--- src/rtl/hazard_stall_ctrl.sv ---
// Pipeline sequencer for the 5-stage core: generates stage enables/flushes and
// the PC select from load-use, branch-redirect and data-memory-wait conditions.
module hazard_stall_ctrl #(
  parameter int ASIZE       = 4,
  parameter int MEM_TIMEOUT = 64,
  parameter int CNT_W       = 16
) (
  input  logic             clk,
  input  logic             rst,
  input  logic [ASIZE-1:0] id_rs_addr,
  input  logic [ASIZE-1:0] id_rt_addr,
  input  logic             id_rs_used,
  input  logic             id_rt_used,
  input  logic             idex_mem_read,
  input  logic             idex_wen,
  input  logic [ASIZE-1:0] idex_waddr,
  input  logic             exe_branch_taken,
  input  logic             mem_busy,
  output logic             pc_en,
  output logic             pc_sel,
  output logic             ifid_en,
  output logic             ifid_flush,
  output logic             idex_en,
  output logic             idex_flush,
  output logic             exmem_en,
  output logic             memwb_bubble,
  output logic             err,
  output logic [1:0]       state,
  output logic [CNT_W-1:0] stall_cycles
);

  localparam int WCW = (MEM_TIMEOUT > 1) ? $clog2(MEM_TIMEOUT) : 1;
  localparam logic [WCW-1:0] WAIT_LAST = (MEM_TIMEOUT > 0) ? WCW'(MEM_TIMEOUT - 1) : '0;

  typedef enum logic [1:0] {
    RUN   = 2'd0,
    MWAIT = 2'd1,
    ERR   = 2'd2
  } state_t;

  state_t           state_r;
  state_t           nxt_state_s;
  logic [WCW-1:0]   wait_cnt_r;
  logic [WCW-1:0]   nxt_wait_s;
  logic [CNT_W-1:0] stall_cnt_r;
  logic             lu_hazard_s;
  logic             timeout_hit_s;

  // Load in EXE whose destination is a live source of the ID instruction; r0 never hazards.
  always_comb begin
    lu_hazard_s = idex_mem_read & idex_wen & (idex_waddr != '0) &
                  ((id_rs_used & (id_rs_addr == idex_waddr)) |
                   (id_rt_used & (id_rt_addr == idex_waddr)));
  end

  // Last permitted busy cycle; a zero timeout never fires.
  always_comb begin
    timeout_hit_s = (MEM_TIMEOUT != 0) && (wait_cnt_r == WAIT_LAST);
  end

  // Next-state and Mealy outputs; memory wait outranks branch, branch outranks load-use.
  always_comb begin
    pc_en        = 1'b0;
    pc_sel       = 1'b0;
    ifid_en      = 1'b0;
    ifid_flush   = 1'b0;
    idex_en      = 1'b0;
    idex_flush   = 1'b0;
    exmem_en     = 1'b0;
    memwb_bubble = 1'b0;
    err          = 1'b0;
    nxt_state_s  = state_r;
    nxt_wait_s   = wait_cnt_r;
    if (rst) begin
      nxt_state_s = RUN;
      nxt_wait_s  = '0;
    end else begin
      case (state_r)
        ERR: begin
          memwb_bubble = 1'b1;
          err          = 1'b1;
        end
        RUN, MWAIT: begin
          if (mem_busy) begin
            memwb_bubble = 1'b1;
            nxt_state_s  = timeout_hit_s ? ERR : MWAIT;
            nxt_wait_s   = (wait_cnt_r == '1) ? wait_cnt_r : wait_cnt_r + WCW'(1);
          end else begin
            nxt_state_s = RUN;
            nxt_wait_s  = '0;
            if (exe_branch_taken) begin
              pc_en      = 1'b1;
              pc_sel     = 1'b1;
              ifid_en    = 1'b1;
              ifid_flush = 1'b1;
              idex_en    = 1'b1;
              idex_flush = 1'b1;
              exmem_en   = 1'b1;
            end else if (lu_hazard_s) begin
              idex_en    = 1'b1;
              idex_flush = 1'b1;
              exmem_en   = 1'b1;
            end else begin
              pc_en    = 1'b1;
              ifid_en  = 1'b1;
              idex_en  = 1'b1;
              exmem_en = 1'b1;
            end
          end
        end
        default: begin
          nxt_state_s = RUN;
          nxt_wait_s  = '0;
        end
      endcase
    end
  end

  // State, wait counter and saturating stall counter.
  always_ff @(posedge clk) begin
    if (rst) begin
      state_r     <= RUN;
      wait_cnt_r  <= '0;
      stall_cnt_r <= '0;
    end else begin
      state_r    <= nxt_state_s;
      wait_cnt_r <= nxt_wait_s;
      if (!pc_en && (state_r != ERR) && (stall_cnt_r != '1)) begin
        stall_cnt_r <= stall_cnt_r + CNT_W'(1);
      end else begin
        stall_cnt_r <= stall_cnt_r;
      end
    end
  end

  assign state        = state_r;
  assign stall_cycles = stall_cnt_r;

endmodule

--- config.mk ---
export PLATFORM = asap7
export DESIGN_NAME = hazard_stall_ctrl
export DESIGN_NICKNAME = d
export VERILOG_FILES = /design/src/rtl/hazard_stall_ctrl.sv
export SDC_FILE = /design/constraint.sdc
export NUM_CORES = 1
export LEC_CHECK = 0
export BUFFER_PORTS_ARGS = -buffer_cell BUFx2_ASAP7_75t_R
export CORE_ASPECT_RATIO = 0.75
export CORE_UTILIZATION = 53
export CORNER = BC
export CTS_BUF_LIST = BUFx2_ASAP7_75t_R BUFx4_ASAP7_75t_R BUFx8_ASAP7_75t_R
export DETAILED_ROUTE_END_ITERATION = 10
export GPL_TIMING_DRIVEN = 1
export HOLD_SLACK_MARGIN = 2.0
export PLACE_DENSITY = 0.9
export SLEW_MARGIN = 40
export SYNTH_ARGS = -nofsm -noshare
export SYNTH_HDL_FRONTEND = slang
export SYNTH_SLANG_ARGS = --single-unit
--- constraint.sdc ---
# times in ps, capacitances in fF
create_clock -name clk -period 520 [get_ports clk]
set_clock_uncertainty 20 [all_clocks]
set_input_delay 78 -clock clk [delete_from_list [all_inputs] [get_ports clk]]
set_output_delay 78 -clock clk [all_outputs]
set_load 1 [all_outputs]
After elaboration in Yosys (flattened, before gate mapping)
Cells that the tools add are included.
{ "totals": {"register_bits": 24, "word_cells": 55} }
{ "op_classes": {"addsub": 2, "eq_ne": 8, "n_mux": 28, "bitwise_logic": 7, "reduce_logical": 7} }
{ "ops": {"columns": ["operator", "count"], "rows": [
  ["2-to-1 mux 1 bit", 21],
  ["adder 16 x 1 -> 16 bit, second input constant", 1],
  ["inequality test 16 bit, second input constant", 1],
  ["2-to-1 mux 6 bit", 2],
  ["case mux 6 bit (2 select lines)", 1],
  ["== test 4 bit", 2],
  ["adder 6 x 1 -> 6 bit, second input constant", 1],
  ["== test 6 bit, second input constant", 1],
  ["AND 1 bit", 5],
  ["2-to-1 mux 2 bit", 2],
  ["case mux 2 bit (2 select lines)", 1],
  ["nonzero test 4 bit", 1],
  ["inequality test 3 bit, second input constant", 1],
  ["== test 2 x 1 -> 1 bit, second input constant", 1],
  ["== test 2 bit, second input constant", 1],
  ["logical AND 1 bit", 2],
  ["logical NOT 2 bit", 1],
  ["inequality test 2 bit, second input constant", 1],
  ["case mux 1 bit (2 select lines)", 1],
  ["AND reduction 2 bit", 1],
  ["OR reduction 2 bit", 1],
  ["logical NOT 1 bit", 1],
  ["NOT 1 bit", 1],
  ["bitwise OR 1 bit", 1]
]} }

Depth between registers and ports, before layout
Gate-level depths: netlist of the first run.
{ "depth": {"ltp_word": 12, "depth_mapped": 8} }

Least setup slack after synthesis of the first run
Ideal clock, no wire load.
{ "synth_timing": {"kind": "in2out", "from": "input idex_waddr[0]", "to": "output pc_en", "t_arrival_ps": 187.7, "required_ps": 422.0, "path_slack_ps": 234.3, "stages": 5, "cell_sequence": "INVx1 -> AO222x2 -> OR4x2 -> AO21x1 -> BUFx2"} }
{ "synth_via": {"elab_chain_len": 9} }
{ "synth_rtl": {"columns": ["element", "line", "rtl"], "rows": [
  ["from (decl)", "16", "input logic [ASIZE-1:0] idex_waddr,"],
  ["== test 4 bit (on tied branches)", "52, 53", null],
  ["AND 1 bit (on tied branches)", "52, 53", null],
  ["bitwise OR 1 bit", "52", "((id_rs_used & (id_rs_addr == idex_waddr)) |"],
  ["AND 1 bit (*)", "51", "lu_hazard_s = idex_mem_read & idex_wen & (idex_waddr != '0) &"],
  ["2-to-1 mux 1 bit (*) (5 in series)", null, null],
  ["to (decl)", "19", "output logic pc_en,"]
]} }
Mark *: on every way between the ends. The rest lies on a longest branch, timed or not.

Worst setup path after layout of the first run
{ "layout_timing": {"from": "input rst", "to": "output ifid_en"} }
{ "layout_via": {"elab_chain_len": 1} }
{ "layout_rtl": {"columns": ["element", "line", "rtl"], "rows": [
  ["from (decl)", "9", "input logic rst,"],
  ["2-to-1 mux 1 bit", "74", "if (rst) begin"],
  ["to (decl)", "21", "output logic ifid_en,"]
]} }
No other way between the ends.

==> impl_metrics.env, run 1 <==
export IMPL_status="complete, no violations"
export IMPL_drt_total_wl_um=390
export IMPL_grt_pass1_vias=1504
export IMPL_place_ws_ps=196
export IMPL_hold_path_class="reg2reg"
export IMPL_clkSinkCount=24
export IMPL_rows=20
export IMPL_synth_cell_types=34
export IMPL_drtIter0Drc=23
export IMPL_crit_type="in2out"
export IMPL_diodes=0
export IMPL_grtUsageTotal=0.0667
export IMPL_vias=1654
export IMPL_crit_fanout=15
export IMPL_ctsResizeCount=0
export IMPL_synth_seq_cells=24
export IMPL_min_period_ps=309
export IMPL_tns_ps=0
export IMPL_worst_pin_slew_ps=121
export IMPL_grt_overflow=0
export IMPL_setup_ws_ps=211
export IMPL_syn_to_final_growth_pct=19.0
export IMPL_max_cap_violations=0
export IMPL_placedCellCount=252
export IMPL_start_util=0.548
export IMPL_timing_final_crit_share=0.594
export IMPL_synth_seq_area_share=0.322
export IMPL_place_port_buffers=46
export IMPL_clk_latency_ps=37
export IMPL_postCtsSetupBuffers=0
export IMPL_ant_nets=0
export IMPL_hold_buffers=0
export IMPL_stdcell_count=256
export IMPL_slew_limit_headroom=0.620
export IMPL_drc=0
export IMPL_drive_gt1_frac=0.440
export IMPL_cp_arrival_ps=211
export IMPL_peakVddDrop_mv=1.80
export IMPL_routedWlPerCell_um=1.52
export IMPL_die_height_um=7.54
export IMPL_min_to="stall_cycles[8]$_SDFFE_PP0P_"
export IMPL_netlist_instances=174
export IMPL_ys_warn_count=1
export IMPL_io_pins=47
export IMPL_root_buffer="BUFx2"
export IMPL_cts_buffers=3
export IMPL_reg2reg_to="stall_cycles[2]$_SDFFE_PP0P_"
export IMPL_m4_length_um=45
export IMPL_avgViaCountPerCell=6.46
export IMPL_grt_pass1_wl_um=627
export IMPL_hold_start="stall_cycles[8]$_SDFFE_PP0P_"
export IMPL_setup_viol=0
export IMPL_startpoint="rst"
export IMPL_hold_viol=0
export IMPL_final_util=0.652
export IMPL_timing_fmax_ghz=3.24
export IMPL_required_ps=422
export IMPL_drv_slew=0
export IMPL_core_area_um2=39.7
export IMPL_rsz0062_at_grt="false"
export IMPL_dp_hpwl_um=319
export IMPL_clock_path_buffers=2
export IMPL_dr_pass1_iters=4
export IMPL_leakage_nw=16.2
export IMPL_cts_tree="built"
export IMPL_worstSetupEndpointType="output port"
export IMPL_gp_congestion=0.538
export IMPL_m2_length_um=155
export IMPL_grt_max_degree=17
export IMPL_syn_area_per_cell_um2=0.125
export IMPL_powerDensity_nw_per_um2=5310
export IMPL_cts_htree_levels=1
export IMPL_reg2reg_from="stall_cycles[3]$_SDFFE_PP0P_"
export IMPL_path_clk_slew_ps=31
export IMPL_routed_wl_m3_um=171
export IMPL_fin_nets=237
export IMPL_critPathLaunchType="input port"
export IMPL_r2r_cells=6
export IMPL_dieWidth_um=9.39
export IMPL_reg2reg_slack_ps=247
export IMPL_syn_area_um2=21.7
export IMPL_dieArea_um2=70.9
export IMPL_worstHoldPathCells=1
export IMPL_synth_fp_nets=194
==> where the power goes <==
part | switching, mW | internal (mW)
Combinational | 0.0121 | 0.0121
Clock | 0.0219 | 0.0166
Sequential | 0.00254 | 0.0720
Total | 0.0365 | 0.101
==> per-stage QoR <==
stage | area, um^2 | power, mW | hold slack (ps)
after global routing | 25.9 | 0.140 | 24.3
after CTS | 25.9 | 0.137 | 21.9
after global placement | 25.5 | 0.101 | 21.0
final | 25.9 | 0.137 | 22.1
after detailed placement | 25.5 | 0.101 | 20.8
after floorplan | 21.7 | 0.0950 | 19.1
==> placed cells by master (no fill, tap or decap), drive strengths merged <==
cell type and instances:
OAI22 1, XNOR2 5, NAND2 6, AND5 1
OR5 2, AOI21 6, OR4 6, AO211 1
OR2 6, AND3 11, NAND3 1, AO21 10
AO222 1, OAI21 4, NOR2 7, OR3 14
DFFHQN 24, AOI211 3, AND4 2, AND2 2
OA211 4, BUF 50, INV 33, NOR3 1
OA21 9, AO221 2, AO31 4
==> state kept, by name, indices dropped and copies added, names as in the netlist <==
| register | flops |
|---|---|
| state | 2 |
| wait_cnt_r | 6 |
| stall_cycles | 16 |
==> final cells by class <==
class | instances | area, um^2
clock buffers | 4 | 0.394
fillers | 229 | 13.8
inverters | 33 | 1.44
multi-input cells | 109 | 12.5
flip-flops and latches | 24 | 7.00
well taps | 40 | 1.17
repair buffers | 46 | 3.35
==> cell families after synthesis <==
kind of cell / count (synthesis) / synth area share
AO/OA/AOI/OAI: 45 / 0.264
XOR/XNOR: 5 / 0.0369
buffers and inverters: 41 / 0.103
flip-flops: 24 / 0.322
AND/OR/NAND/NOR: 59 / 0.274
==> cell usage after synthesis, drive strengths merged <==
cell type | n | share of area
AND4 | 2 | 0.0094
OR4 | 6 | 0.030
OAI21 | 4 | 0.021
OA211 | 4 | 0.021
AND2 | 2 | 0.0081
AND3 | 11 | 0.044
AOI211 | 3 | 0.024
OAI22 | 1 | 0.0067
AO221 | 2 | 0.013
NOR3 | 1 | 0.013
NAND2 | 6 | 0.024
NAND3 | 1 | 0.0074
OA21 | 9 | 0.042
AO222 | 1 | 0.0081
XNOR2 | 5 | 0.037
INV | 33 | 0.066
DFFHQN | 24 | 0.32
OR3 | 14 | 0.066
OR2 | 6 | 0.027
AND5 | 1 | 0.0054
BUF | 8 | 0.036
AO21 | 10 | 0.040
AO31 | 4 | 0.043
AOI21 | 6 | 0.032
OR5 | 2 | 0.011
NOR2 | 7 | 0.028
AO211 | 1 | 0.011
==> critical path, cell delays in order <==
cell,delay (ps)
BUFx2,22
INVx1,41
AND4x1,35
AO21x1,17
BUFx2,14
==> worst max path at each step <==
stage                                     to  slack (ps)  cells after the start
6_report                             ifid_en         211                      5
5_1_grt                                pc_en         207                      5
4_1_cts                              ifid_en         213                      5
3_5_place_dp   stall_cycles[12]$_SDFFE_PP0P_         196                      7
3_3_place_gp   stall_cycles[11]$_SDFFE_PP0P_         199                      7
2_1_floorplan                          pc_en         234                      5
==> per-layer routing <==
layer,track usage,part of all wire,up-vias
M4,0.0314,0.12,24
M1,-,-,680
M7,0,0,-
M5,0.0230,0.044,0
M6,0,0,0
M3,0.124,0.44,94
M2,0.149,0.40,856
(Power assumes the default switching activity.)
==> run 2: changes to the inputs <==
==> constraint.sdc (replaced) <==
# times in ps, capacitances in fF
create_clock -name clk -period 300 [get_ports clk]
set_clock_uncertainty 20 [all_clocks]
set_input_delay 45 -clock clk [delete_from_list [all_inputs] [get_ports clk]]
set_output_delay 45 -clock clk [all_outputs]
set_load 1 [all_outputs]
==> run 2 against run 1 <==
Net effect:
- die area stayed put
- sequential share of layout area down 0.076 points
- count of clock-buffer cells in the layout decreased by 1
- worst hold slack got worse by 19 ps
- combinational power rose by 77%
- critical path depth grew 1
- cell count up 0.78%
- sequential cell count did not move
- setup slack worse by 180 ps
- via count is 1.1% higher
- non-clock buffer count grew 2
==> impl_metrics.env, run 2 (synthesized netlist as in run 1, its figures left out) <==
export IMPL_design_area_um2=25.9
export IMPL_peakVddDrop_mv=2.89
export IMPL_start_util=0.548
export IMPL_place_port_buffers=46
export IMPL_drtIter0Drc=32
export IMPL_root_buffer="BUFx2"
export IMPL_min_period_ps=266
export IMPL_drv_slew=0
export IMPL_status="complete, no violations"
export IMPL_slew_limit_headroom=0.821
export IMPL_powerDensity_nw_per_um2=8800
export IMPL_final_cell_mix="49 x BUFx2, 33 x INVx1, 24 x DFFHQNx1"
export IMPL_critPathLaunchType="register"
export IMPL_drive_gt1_frac=0.445
export IMPL_io_pins=47
export IMPL_die_height_um=7.54
export IMPL_postCtsSetupBuffers=0
export IMPL_rsz0062_at_grt="false"
export IMPL_grt_max_degree=17
export IMPL_worstPathCellList="OR5x1 -> OR3x1 -> NOR3x2 -> AO211x2 -> OR4x2 -> AND3x1"
export IMPL_drc=0
export IMPL_core_area_um2=39.7
export IMPL_syn_to_final_growth_pct=19.3
export IMPL_crit_type="reg2reg"
export IMPL_diodes=0
export IMPL_hold_buffers=0
export IMPL_dieArea_um2=70.9
export IMPL_ctsResizeCount=0
export IMPL_avgViaCountPerCell=6.48
export IMPL_path_clk_slew_ps=33
export IMPL_grt_pass1_wl_um=685
export IMPL_layout_commonest_cell="BUFx2"
export IMPL_worst_pin_slew_ps=57.2
export IMPL_setup_ws_ps=33.9
export IMPL_placed_cell_area_um2=25.6
export IMPL_grtUsageTotal=0.0731
export IMPL_nFillCells=229
export IMPL_final_util=0.654
export IMPL_tns_ps=0
export IMPL_holdWs_ps=2.89
export IMPL_clkSinkCount=24
export IMPL_leakage_nw=16.3
export IMPL_grt_overflow=0
export IMPL_gp_congestion=0.530
export IMPL_timing_fmax_ghz=3.76
export IMPL_crit_fanout=16
export IMPL_clk_latency_ps=38
export IMPL_cts_tree="built"
export IMPL_vias=1672
export IMPL_max_stage_delay_ps=51
export IMPL_cts_htree_levels=1
export IMPL_dr_pass1_iters=3
export IMPL_ant_nets=0
export IMPL_hold_path_class="in2reg"
export IMPL_crit_slowest_cell="DFFHQNx1"
export IMPL_cts_buffers=3
export IMPL_grt_pass1_vias=1604
export IMPL_required_ps=309
export IMPL_largest_reg_flops=16
export IMPL_routedWlPerCell_um=1.59
export IMPL_cp_arrival_ps=275
export IMPL_drt_total_wl_um=409
export IMPL_clock_path_buffers=2
export IMPL_place_ws_ps=38.1
export IMPL_rows=20
export IMPL_max_cap_violations=0
export IMPL_worstSetupEndpointType="register"
export IMPL_hold_viol=0
export IMPL_dp_hpwl_um=333
export IMPL_fin_nets=239
export IMPL_setup_viol=0
export IMPL_timing_final_crit_share=0.887
export IMPL_dieWidth_um=9.39
## run 2: changes by cell type in the layout (fill, tap and decap cells not counted), sizes merged
cell  before  now
BUF       50   51
INV       33   34
## run 2: critical path, delay by kind of cell (launching register included)
kind	cells	cell delay [ps]
and+or+nand+nor	5	145
DFF	1	51
AOI/OAI and AO/OA	1	37
## run 2: layout make-up
type	count	area (um^2)	share of cell area
multi-input cells	109	12.5	0.482
flip-flops and latches	24	7.00	0.270
repair buffers	48	3.53	0.136
inverters	33	1.44	0.0557
well taps	40	1.17	0.0450
clock buffers	3	0.219	0.00844
clock inverters	1	0.0729	0.00281
## run 2: power by group
group / leakage [nW] / internal (mW) / switching (mW) / total [mW]
Clock: 0.179 / 0.0157 / 0.0403 / 0.0560
Sequential: 3.93 / 0.125 / 0.00435 / 0.129
Combinational: 12.1 / 0.0218 / 0.0211 / 0.0429
Total: 16.3 / 0.162 / 0.0658 / 0.228
## run 2: worst paths after layout
path	from	end	slack, ps	cells past startpoint
min	rst	stall_cycles[5]$_SDFFE_PP0P_	3	2
max reg2reg	stall_cycles[3]$_SDFFE_PP0P_	stall_cycles[14]$_SDFFE_PP0P_	34	6
max	stall_cycles[3]$_SDFFE_PP0P_	stall_cycles[14]$_SDFFE_PP0P_	34	6
min reg2reg	stall_cycles[8]$_SDFFE_PP0P_	stall_cycles[8]$_SDFFE_PP0P_	22	1
## run 2: stage by stage
step / power [mW] / std cells
after CTS: 0.228 / 258
after global routing: 0.234 / 258
after global placement: 0.176 / 254
after detailed placement: 0.177 / 254
after floorplan: 0.165 / 174
final: 0.228 / 258
## run 2: routing by layer
metal | wire, um | vias up | global-route usage
M1 | - | 684 | -
M7 | 0 | - | 0
M5 | 18 | 0 | 0.0212
M4 | 44 | 24 | 0.0389
M6 | 0 | 0 | 0
M3 | 192 | 103 | 0.142
M2 | 153 | 861 | 0.156
==> run 3: changes to the inputs <==
--- a/config.mk
+++ b/config.mk
@@ -13,7 +13,7 @@
 export DETAILED_ROUTE_END_ITERATION = 10
 export GPL_TIMING_DRIVEN = 1
 export HOLD_SLACK_MARGIN = 2.0
-export PLACE_DENSITY = 0.9
+export PLACE_DENSITY = 0.81
 export SLEW_MARGIN = 40
 export SYNTH_ARGS = -nofsm -noshare
 export SYNTH_HDL_FRONTEND = slang
==> run 3 against run 2 <==
Net effect:
- critical path depth stayed put
- sequential cell count stayed put
- sequential share of layout area is 0.11 points lower
- count of clock-buffer cells in the layout is 1 higher
- die area stayed put
- core utilization is 0.26 points higher
- non-clock buffer count stayed put
- critical endpoint is now stall_cycles[13]$_SDFFE_PP0P_
- global-route usage is 0.075 points higher
- register-to-register slack worse by 2 ps
==> impl_metrics.env, run 3 (synthesized netlist as in run 1, its figures left out) <==
export IMPL_worst_pin_slew_ps=60.8
export IMPL_total_power_mw=0.239
export IMPL_critPathLaunchType="register"
export IMPL_worstSetupEndpointType="register"
export IMPL_clk_latency_ps=38
export IMPL_max_stage_delay_ps=51
export IMPL_hold_buffers=0
export IMPL_final_util=0.656
export IMPL_status="complete, no violations"
export IMPL_placedCellCount=254
export IMPL_dieWidth_um=9.39
export IMPL_drc=0
export IMPL_drtIter0Drc=16
export IMPL_drt_total_wl_um=403
export IMPL_crit_slowest_cell="DFFHQNx1"
export IMPL_tns_ps=0
export IMPL_powerDensity_nw_per_um2=9180
export IMPL_postCtsSetupBuffers=0
export IMPL_slew_limit_headroom=0.810
export IMPL_vias=1676
export IMPL_max_cap_violations=0
export IMPL_avgViaCountPerCell=6.50
export IMPL_setup_viol=0
export IMPL_timing_final_crit_share=0.894
export IMPL_leakage_nw=16.4
export IMPL_rsz0062_at_grt="false"
export IMPL_dieArea_um2=70.9
export IMPL_clkSinkCount=24
export IMPL_place_ws_ps=37.2
export IMPL_cts_tree="built"
export IMPL_required_ps=308
export IMPL_stdcell_count=258
export IMPL_grt_pass1_vias=1609
export IMPL_ant_nets=0
export IMPL_final_cell_mix="49 x BUFx2, 33 x INVx1, 24 x DFFHQNx1"
export IMPL_diodes=0
export IMPL_clock_path_buffers=2
export IMPL_worstPathCellList="OR5x1 -> OR3x1 -> NOR3x2 -> AO211x2 -> OR3x2 -> AND3x1"
export IMPL_rows=20
export IMPL_grt_pass1_wl_um=690
export IMPL_hold_start="rst"
export IMPL_min_period_ps=268
export IMPL_drv_slew=0
export IMPL_grt_overflow=0
export IMPL_peakVddDrop_mv=3.13
export IMPL_design_area_um2=26.0
export IMPL_path_clk_slew_ps=32
export IMPL_timing_fmax_ghz=3.73
export IMPL_dr_pass1_iters=4
export IMPL_hold_viol=0
export IMPL_core_area_um2=39.7
export IMPL_m4_length_um=40
export IMPL_largest_reg_flops=16
export IMPL_m2_length_um=155
export IMPL_start_util=0.548
export IMPL_grt_max_degree=17
export IMPL_die_height_um=7.54
export IMPL_crit_type="reg2reg"
export IMPL_syn_to_final_growth_pct=19.8
export IMPL_grtUsageTotal=0.0739
export IMPL_cp_num_buf_inv=0
export IMPL_placed_cell_area_um2=25.6
export IMPL_root_buffer="BUFx2"
export IMPL_fin_nets=239
export IMPL_place_port_buffers=46
export IMPL_drive_gt1_frac=0.445
export IMPL_routedWlPerCell_um=1.56
export IMPL_layout_commonest_cell="BUFx2"
export IMPL_crit_fanout=16
export IMPL_routed_wl_m3_um=191
export IMPL_cp_arrival_ps=276
export IMPL_dp_hpwl_um=334
export IMPL_holdWs_ps=2.86
export IMPL_crit_family="simple AND/OR/NAND/NOR gates"
export IMPL_reg2reg_from="stall_cycles[3]$_SDFFE_PP0P_"
export IMPL_io_pins=47
export IMPL_cts_htree_levels=1
export IMPL_setup_ws_ps=31.8
export IMPL_startpoint="stall_cycles[3]$_SDFFE_PP0P_"
export IMPL_ctsResizeCount=0
export IMPL_cts_buffers=3
export IMPL_gp_congestion=0.523
export IMPL_hold_path_class="in2reg"
run 3: cell count changes in the layout (fill, tap and decap cells not counted):
cell	previous run	this run
BUFx8	0	1
INVx3	1	0
run 3: layout make-up:
class                      instances  area (um^2)
clock buffer                       4        0.394
fill                             228         13.6
inverter                          33         1.44
multi-input combinational        109         12.5
sequential                        24         7.00
tap                               40         1.17
timing repair buffer              48         3.53
run 3: path summary, 6_finish.rpt:
kind | depth (start not counted) | end | slack [ps]
worst max register to register | 6 | stall_cycles[13]$_SDFFE_PP0P_ | 32
worst min register to register | 1 | stall_cycles[8]$_SDFFE_PP0P_ | 23
worst min-delay path | 2 | stall_cycles[5]$_SDFFE_PP0P_ | 3
worst max-delay path | 6 | stall_cycles[13]$_SDFFE_PP0P_ | 32
run 3: worst reg2reg max path: stages (launching register included):
cell and delay, ps:
DFFHQNx1 51, OR5x1 45, OR3x1 45, NOR3x2 21
AO211x2 39, OR3x2 20, AND3x1 19
run 3: power breakdown:
group,switching [mW],internal [mW]
clock network,0.0382,0.0287
registers,0.00424,0.125
logic,0.0212,0.0218
run 3: metal layers:
metal,GRT usage,share of wire,vias up
M1,-,-,684
M2,0.158,0.38,870
M3,0.145,0.47,98
M4,0.0366,0.099,24
M5,0.0218,0.037,0
M6,0,0,0
M7,0,0,-
